File: config.mk
export PLATFORM = ihp-sg13g2
export DESIGN_NAME = sr_latch
export DESIGN_NICKNAME = d
export VERILOG_FILES = /design/src/rtl/sr_latch.sv
export SDC_FILE = /design/constraint.sdc
export NUM_CORES = 1
export LEC_CHECK = 0
export BUFFER_PORTS_ARGS = -buffer_cell sg13g2_buf_2
export CAP_MARGIN = 40
export CORE_AREA = 20 20 83 86
export CTS_BUF_LIST = sg13g2_buf_16
export CTS_CLUSTER_SIZE = 7
export DETAILED_ROUTE_END_ITERATION = 10
export DIE_AREA = 0 0 103 106
export GPL_TIMING_DRIVEN = 0
export PLACE_DENSITY = 0.5
export SLEW_MARGIN = 20
export SYNTH_ARGS = -nofsm -noshare
export SYNTH_HDL_FRONTEND = slang
export SYNTH_SLANG_ARGS = --single-unit
File: constraint.sdc
create_clock -name clk -period 2.2 [get_ports clk]
set_clock_uncertainty 0.05 [all_clocks]
set_input_delay 0.11 -clock clk [delete_from_list [all_inputs] [get_ports clk]]
set_output_delay 0.11 -clock clk [all_outputs]
set_load 0.01 [all_outputs]
File: src/rtl/sr_latch.sv
// Clocked SR latch with registered outputs, invalid (s=r=1) detection, sticky error and saturating entry counter.
// Optional input synchronizer: define SR_LATCH_INPUT_SYNC_EN (adds 2 cycles of input-to-output latency).
module sr_latch #(
  parameter int unsigned CNT_W = 8
) (
  input  logic             clk,
  input  logic             rst_n,
  input  logic             s,
  input  logic             r,
  input  logic             err_clr,
  output logic             q,
  output logic             q_not,
  output logic             invalid,
  output logic             err_sticky,
  output logic [CNT_W-1:0] invalid_cnt
);

  logic s_use;
  logic r_use;
  logic clr_use;

`ifdef SR_LATCH_INPUT_SYNC_EN
  logic [1:0] s_sync;
  logic [1:0] r_sync;
  logic [1:0] clr_sync;

  always_ff @(posedge clk or negedge rst_n) begin
    if (!rst_n) begin
      s_sync   <= '0;
      r_sync   <= '0;
      clr_sync <= '0;
    end else begin
      s_sync   <= {s_sync[0], s};
      r_sync   <= {r_sync[0], r};
      clr_sync <= {clr_sync[0], err_clr};
    end
  end

  assign s_use   = s_sync[1];
  assign r_use   = r_sync[1];
  assign clr_use = clr_sync[1];
`else
  assign s_use   = s;
  assign r_use   = r;
  assign clr_use = err_clr;
`endif

  logic             state;
  logic             both;
  logic             entry;
  logic             cnt_full;

  assign both     = s_use & r_use;
  // The registered invalid flag doubles as "previous sample was 1/1".
  assign entry    = both & ~invalid;
  assign cnt_full = &invalid_cnt;

  always_ff @(posedge clk or negedge rst_n) begin
    if (!rst_n) begin
      state   <= 1'b0;
      q       <= 1'b0;
      q_not   <= 1'b1;
      invalid <= 1'b0;
    end else begin
      unique case ({s_use, r_use})
        2'b10: begin
          state   <= 1'b1;
          q       <= 1'b1;
          q_not   <= 1'b0;
          invalid <= 1'b0;
        end
        2'b01: begin
          state   <= 1'b0;
          q       <= 1'b0;
          q_not   <= 1'b1;
          invalid <= 1'b0;
        end
        2'b11: begin
          q       <= 1'b0;
          q_not   <= 1'b0;
          invalid <= 1'b1;
        end
        default: begin
          q       <= state;
          q_not   <= ~state;
          invalid <= 1'b0;
        end
      endcase
    end
  end

  // A clear coinciding with an entry counts that entry after clearing.
  always_ff @(posedge clk or negedge rst_n) begin
    if (!rst_n) begin
      err_sticky  <= 1'b0;
      invalid_cnt <= '0;
    end else if (clr_use) begin
      err_sticky  <= both;
      invalid_cnt <= entry ? CNT_W'(1) : '0;
    end else begin
      err_sticky  <= err_sticky | both;
      if (entry && !cnt_full)
        invalid_cnt <= invalid_cnt + CNT_W'(1);
    end
  end

endmodule

# Word-level counts from Yosys, hierarchy flattened
# Cells that the tools add are included.
# classes
n_mux	8
n_eq_ne	3
n_addsub	1
n_bitwise	5
n_reduce_logical	7
# ops
operator	count
two-way mux 8 bit	2
adder 8 x 1 -> 8 bit (second input constant)	1
AND reduction 8 bit	1
one-hot mux 1 bit (2 select lines)	3
equality test 2 bit (second input constant)	2
nonzero test 2 bit	2
OR reduction 2 bit	2
two-way mux 1 bit	3
AND 1 bit	2
equality test 2 x 1 -> 1 bit (second input constant)	1
NOT 1 bit	2
logical AND 1 bit	1
zero test 1 bit	1
bitwise OR 1 bit	1
# totals
output_inout_bits	12
reg_bits	13
wordCells	30
inputBits	5

# Longest topological paths before layout
# Gate-level depths: netlist of the first run.
# depth
word_depth	5
depth_mapped	4
depth_no_buf	4

# Worst setup path after synthesis of the first run
# No wires, ideal clock.
# synth_timing
path_type	register to register
startpoint	register invalid_cnt[4]
endpoint	register invalid_cnt[6]
n_path_buf	0
stages_incl_launch_ff	5
path_slack_ps	1298
arrival_time_ps	732
synth_period_minus_slack_ps	902
required_time_ps	2030
setup_time_ps	120
path_cell_list	dfrbpq_1 -> nand4_1 -> nor3_2 -> and4_1 -> nor3_1
# synth_via
elab_chain_cells	4
word_cells_on_any_way	7
classes_between	1 x add/sub; 2 x mux; 4 x reduce/logical
# synth_rtl
item	line_no	rtl
start: declaration	15	output logic [CNT_W-1:0] invalid_cnt
start signal: assignment	99	invalid_cnt <= entry ? CNT_W'(1) : '0;
start signal: assignment	103	invalid_cnt <= invalid_cnt + CNT_W'(1);
parallel branches: the longest is 4 deep, another holds adder 8 x 1 -> 8 bit	--	
# Several ways; the timed one is not identified. The select of a mux whose other input is x is not followed.
# A chain may end at the register's enable or synchronous reset.

# Worst setup path after layout of the first run
# Ends and elaborated chain as after synthesis.

==> results of run 1 <==
-- power groups by stage --
stage / logic (uW) / registers [uW] / clock network [uW]
2_1_floorplan: 8.46 / 336 / 0
3_3_place_gp: 24.0 / 335 / 0
3_5_place_dp: 24.9 / 335 / 0
4_1_cts: 25.0 / 333 / 272
5_1_grt: 27.2 / 334 / 281
6_report: 24.0 / 333 / 268
-- flip-flops by register name (all words and copies together) (netlist names) --
register,flops
invalid_cnt,8
err_sticky,1
invalid,1
q,1
q_not,1
state,1
-- worst reg2reg max path: stages (launching register included) --
cell and delay, ps:
dfrbpq_1 210, nand4_1 180, nor3_2 170, and4_1 200
nor3_1 30
-- stage by stage --
stage	cell area [um^2]	setup WS, ps	utilization (%)	power [uW]	hold WS, ps
after floorplan	1071	1298	-	344.5	112.7
after global placement	1216	1247	32.21	359.0	200.6
after detailed placement	1230	1237	32.60	360.0	204.2
after CTS	1372	1229	36.35	629.9	73.11
after global routing	1372	1144	36.35	642.5	84.58
final	1372	1236	36.35	624.3	73.39
-- metal layers --
metal	share of wire, %	wire length (um)	GRT usage [%]	vias to the layer above
Metal1	-	-	-	267
Metal2	60	1118	7.172	204
Metal3	40	754	3.621	0
Metal4	0	0	0	0
Metal5	0	0	0	-
-- worst max path at each step --
| stage | from | endpoint | slack (ps) | depth (start not counted) |
|---|---|---|---|---|
| floorplan | invalid_cnt[4] | invalid_cnt[6] | 1300 | 4 |
| global placement | invalid_cnt[4] | invalid_cnt[6] | 1250 | 4 |
| detailed placement | invalid_cnt[4] | invalid_cnt[6] | 1240 | 4 |
| CTS | invalid_cnt[4] | invalid_cnt[6] | 1230 | 4 |
| global route | invalid_cnt[2] | invalid_cnt[7] | 1140 | 4 |
| finish | invalid_cnt[4] | invalid_cnt[6] | 1240 | 4 |
-- cells in the final DEF (no fill, tap or decap), types with 2 or more instances in the layout --
| cell type | n |
|---|---|
| buf_2 | 16 |
| nand4_1 | 2 |
| nand3_1 | 4 |
| a21oi_1 | 6 |
| a21o_1 | 3 |
| nor2_1 | 6 |
| dfrbpq_1 | 13 |
| o21ai_1 | 3 |
| nand2_1 | 5 |
| nor3_1 | 5 |
| and3_1 | 2 |
| buf_1 | 2 |
| buf_16 | 3 |
| inv_1 | 7 |
-- synth_stat cells --
| cell | count | area share [%] |
|---|---|---|
| a21o_1 | 3 | 3.6 |
| a21oi_1 | 6 | 5.1 |
| and2_1 | 1 | 0.85 |
| and3_1 | 2 | 2.4 |
| and4_1 | 1 | 1.4 |
| dfrbpq_1 | 13 | 59 |
| inv_1 | 6 | 3.1 |
| nand2_1 | 5 | 3.4 |
| nand2b_1 | 1 | 0.85 |
| nand3_1 | 4 | 3.4 |
| nand3b_1 | 1 | 1.2 |
| nand4_1 | 2 | 2.0 |
| nor2_1 | 6 | 4.1 |
| nor3_1 | 5 | 4.2 |
| nor3_2 | 1 | 1.5 |
| o21ai_1 | 3 | 2.5 |
| or2_2 | 1 | 1.0 |
-- cell type report --
type / instances / area share, %
sequential: 13 / 46.43
multi-input combinational: 42 / 29.23
timing repair buffer: 18 / 11.64
clock buffer: 3 / 9.921
inverter: 6 / 2.381
clock inverter: 1 / 0.3968
-- cells by family (layout without fill, tap and decap cells) --
group,count (synthesis),in the layout,synth area share [%]
compound gates,12,12,11.19
buf+inv,6,28,3.051
flops,13,13,59.49
simple gates,30,30,26.27
==> impl_metrics.csv, run 1 <==
group,metric,value,unit
outcome,status,"complete, no violations",
sta,hold_viol_final,0,
logic_synthesis,synth_nets,66,
logic_synthesis,syn-instance-count,61,
logic_synthesis,yosysWarnings,1,
finish,layout.nets,89,
place,place.gp.congestion,0.4714,
setup_path,reg2reg_slack,1240,ps
finish,layout-drive-gt1-share,25.30,%
setup_path,path_max_fanout,5,
clocking,post_cts.repair.setup_buffers,0,
drt,first_pass_iters,3,
floorplanning,initial_core_util,28.37,%
setup_path,worstSetupEndpointType,"register",
finish,fillers,253,
clocking,cts_hold_buf,0,
min_path,holdCritPathClass,"in2reg",
finish,multiInputGateArea,401.0,um^2
place,dp.cells,79,
finish,layoutNonFillerInstCount,83,
drt,totalWireLength,1873,um
sta,drv_fanout,0,
power,leakage,0.1553,uW
floorplanning,num_tap_cells,0,
global_route,overflow,0,
setup_path,critPathBufInv,0,
sta,tns,0,ps
drt,wl_per_cell,22.57,um
setup_path,reg2reg_depth,4,
finish,diodes,0,
drt,vias_per_cell,5.675,
run,maxCapViolations,0,
power,p_seq_share,53.3,%
setup_path,start_kind,"register",
clocking,post_cts_resized,0,
global_route,grt_pass1_wl,2973,um
sta,period_needed,963.5,ps
power,switchingPower,84.79,uW
global_route,grt_max_degree,9,
drt,drtIter0Drc,16,
logic_synthesis,synth_area,1070,um^2
clocking,cts_made_buffers,3,
floorplanning,die_area,10920,um^2
drt,vias,471,
setup_path,crit_slowest_cell,"dfrbpq_1",
clocking,htreeDepth,1,
logic_synthesis,synth-seq-cells,13,
sta,maxSlewViolCount,0,
floorplanning,io_pins,17,
place,dp_hpwl,1498,um
setup_path,cpPeakStageDelay,210,ps
clocking,path_clk_slew,20,ps
drt,antenna_left,0,
clocking,cts_root_buffer,"buf_16",
power,ir_drop,0.9697,mV
setup_path,worstPathCellList,"nand4_1 > nor3_2 > and4_1 > nor3_1",
finish,seq_area,636.9,um^2
setup_path,rr_endpoint,"invalid_cnt[6]",
logic_synthesis,yosysSeqAreaShare,59.49,%
sta,finalCritPeriodShare,43.80,%
setup_path,cp.arrival,920,ps
floorplanning,die_height,106,um
setup_path,cp_top_family,"simple AND/OR/NAND/NOR gates",
floorplanning,die_w,103,um
power,combPwrFrac,3.8,%
sta,rsz0062_at_grt,"no",
logic_synthesis,syn_avg_cell_area,17.55,um^2
setup_path,worstPathRequired,2150,ps
drt,route.detailed.drc,0,
sta,slew-limit-headroom,91.16,%
power,intPower,539.4,uW
clocking,cts_tree,"done",
sta,finalSetupViolCount,0,
power,p_clk_share,42.9,%
setup_path,path_class,"reg2reg",
floorplanning,rows,16,
floorplanning,fp.coreArea,3774,um^2
clocking,cts_num_sinks,13,
logic_synthesis,yosysUniqueCellTypes,17,
place,port_buffers,16,
min_path,hold_path_depth,2,
global_route,antenna_found_initial,0,
finish,area_growth,28.14,%
power,swShare,13.58,%
setup_path,r2r-start,"invalid_cnt[4]",
power,power_per_cell_area,455.2,nW/um^2
global_route,first_global_vias,488,
clocking,cts_buffer_depth,2,
sta,worst-slew-pin-transition,221.8,ps
global_route,grt_usage,2.562,%
min_path,holdPathEnd,"invalid_cnt[7]",
clocking,clk-insertion-delay-late,120,ps
sta,max_freq,1.038,GHz
min_path,hold_start,"err_clr",
Note: power is estimated with default switching activity, not from simulation.
==> run 2: changes to the inputs <==
- ABC_AREA: unset -> 1
- PLACE_DENSITY: 0.5 -> 0.52
- clock period: 2.2 -> 1 ns (I/O delays scaled with it)
==> run 2 against run 1 <==
Net effect:
- combinational power grew to 4.8 times the previous value
- first-iteration DRC count grew 50%
- design area grew 15%
- register-to-register slack lost 1400 ps
- synthesized cell count grew 25%
- the run now ends with setup timing unresolved
- sequential share of layout area shrank 5.9 points
==> impl_metrics.csv, run 2 <==
group,metric,value,unit
logic_synthesis,yosysWarnings,1,
setup_path,cp.arrival,1080,ps
setup_path,r2r-start,"invalid_cnt[1]",
sta,rsz0062_at_grt,"yes",
finish,layout-drive-gt1-share,32.43,%
finish,most-common-layout-cells,"buf_2 (18), buf_1 (13), nand2_1 (12)",
min_path,hold_start,"r",
setup_path,worstPathRequired,950,ps
setup_path,reg2reg_depth,8,
sta,max_freq,0.8920,GHz
floorplanning,initial_core_util,30.29,%
sta,finalCritPeriodShare,112.1,%
floorplanning,fp.coreArea,3774,um^2
place,dp_hpwl,1624,um
global_route,antenna_found_initial,0,
sta,hold-worst-slack,17.59,ps
power,p_total,1463,uW
drt,vias_per_cell,5.045,
logic_synthesis,syn_avg_cell_area,15.04,um^2
sta,period_needed,1121,ps
drt,first_pass_iters,4,
logic_synthesis,synth_area_leader_cell,"dfrbpq_1",
finish,fin_util,41.97,%
logic_synthesis,synth-seq-cells,13,
power,leakage,0.1440,uW
logic_synthesis,synth_most_common_cell,"nand2_1",
clocking,cts_num_sinks,13,
min_path,hold_path_depth,2,
finish,layout.nets,117,
clocking,cts_made_buffers,3,
global_route,grt_pass1_wl,3564,um
global_route,grt_max_degree,9,
drt,totalWireLength,2345,um
finish,fillers,247,
run,maxCapViolations,0,
floorplanning,num_tap_cells,0,
setup_path,path_max_fanout,3,
setup_path,reg2reg_slack,-120,ps
finish,layout_commonest_cell,"buf_2",
global_route,overflow,0,
place,port_buffers,15,
sta,finalSetupViolCount,7,
outcome,violations,"setup timing",
logic_synthesis,synth_area,1143,um^2
power,power_per_cell_area,923.7,nW/um^2
floorplanning,die_height,106,um
floorplanning,die_area,10920,um^2
drt,route.detailed.drc,0,
outcome,status,"finished, violations left",
setup_path,critPathLaunch,"invalid_cnt[1]",
sta,finalWorstSetupSlack,-121.1,ps
logic_synthesis,synth_top_area_share,55.71,%
power,ir_drop,14.49,mV
logic_synthesis,synth.area.top_cells,"dfrbpq_1 (56%), nand2_1 (11%), nand3_1 (6.3%)",
clocking,cts_root_buffer,"buf_16",
finish,area_growth,38.57,%
drt,drtIter0Drc,24,
sta,slew-limit-headroom,91.33,%
clocking,htreeDepth,1,
min_path,holdPathEnd,"q",
setup_path,path_class,"reg2reg",
clocking,clk-insertion-delay-late,120,ps
drt,vias,560,
finish,largest_reg_flops,8,
sta,drv_fanout,0,
global_route,first_global_vias,595,
clocking,cts_hold_buf,0,
clocking,cts_buffer_depth,2,
place,dp.cells,95,
floorplanning,rows,16,
drt,wl_per_cell,21.13,um
logic_synthesis,yosysSeqAreaShare,55.71,%
finish,largest_register,"invalid_cnt",
place,place.gp.congestion,0.4886,
finish,layoutNonFillerInstCount,111,
clocking,cts_tree,"done",
setup_path,worstSetupEndpointType,"register",
logic_synthesis,ys_top_cells_by_count,"nand2_1 (18), dfrbpq_1 (13), inv_1 (9), nor2_1 (9), nand3_1 (8)",
sta,hold_viol_final,0,
finish,diodes,0,
sta,maxSlewViolCount,0,
sta,worst-slew-pin-transition,217.3,ps
logic_synthesis,yosysUniqueCellTypes,15,
global_route,grt_usage,3.092,%
setup_path,rr_endpoint,"invalid_cnt[2]",
logic_synthesis,syn-instance-count,76,
floorplanning,die_w,103,um
drt,antenna_left,0,
clocking,path_clk_slew,20,ps
min_path,holdCritPathClass,"in2reg",
floorplanning,io_pins,17,
setup_path,start_kind,"register",
logic_synthesis,synth_flop_cell,"dfrbpq_1",
logic_synthesis,synth_nets,81,
==> run 2: worst max path at each step <==
stage,to,slack (ps),depth (start not counted)
after CTS,invalid_cnt[5],-20,7
after global routing,invalid_cnt[2],-190,8
after floorplan,invalid_cnt[0],-30,7
final,invalid_cnt[2],-120,8
after global placement,invalid_cnt[6],-180,7
after detailed placement,invalid_cnt[6],-200,7
==> run 2: final cells by class <==
type                            count  area, um^2  area share (%)
Sequential cell                    13       642.3           40.55
Multi-Input combinational cell     52       471.7           29.78
Timing Repair Buffer               31       264.9           16.72
Clock buffer                        3       136.1           8.591
Inverter                           10       56.25           3.551
Buffer                              1       7.258          0.4582
Clock inverter                      1       5.443          0.3436
==> run 2: kinds of logic after synthesis <==
logic type             after synthesis  synth area share, %
AND/OR/NAND/NOR                     46                33.33
AO/OA/AOI/OAI                        6                5.397
buffers and inverters               11                5.556
flip-flops                          13                55.71
==> run 2: what timing repair did <==
action / CTS / global route
resized for setup: 3 / 4
setup buffers: 8 / 4
pin swaps: 2 / 3
endpoints found under the setup margin: 8 / 8
==> run 2: stage by stage <==
step	setup TNS, ps	worst slack (ps)	area (um^2)
6_report	-749.5	-121.1	1584
5_1_grt	-1331	-193.0	1584
4_1_cts	-137.4	-24.02	1528
3_5_place_dp	-1330	-200.3	1314
3_3_place_gp	-1218	-181.0	1285
2_1_floorplan	-209.8	-29.98	1149
==> run 2: report_power, final <==
group	internal (uW)	switching, uW
sequential	742	8.49
combinational	48.3	66.0
clock	440	158
==> run 2: per-layer routing <==
| metal | part of all wire (%) | GRT usage (%) | wire length, um |
|---|---|---|---|
| Metal2 | 55 | 7.724 | 1295 |
| Metal3 | 45 | 5.036 | 1045 |
| Metal4 | 0.21 | 0 | 5 |
| Metal5 | 0 | 0 | 0 |
==> run 2: critical path, stage by stage, from the launching register on <==
cell	delay (ps)
dfrbpq_2	180
nand3_1	130
nor3_2	150
nand4_1	160
nand2_2	70
nand2_2	80
buf_2	110
nand2_2	40
nand2_1	40
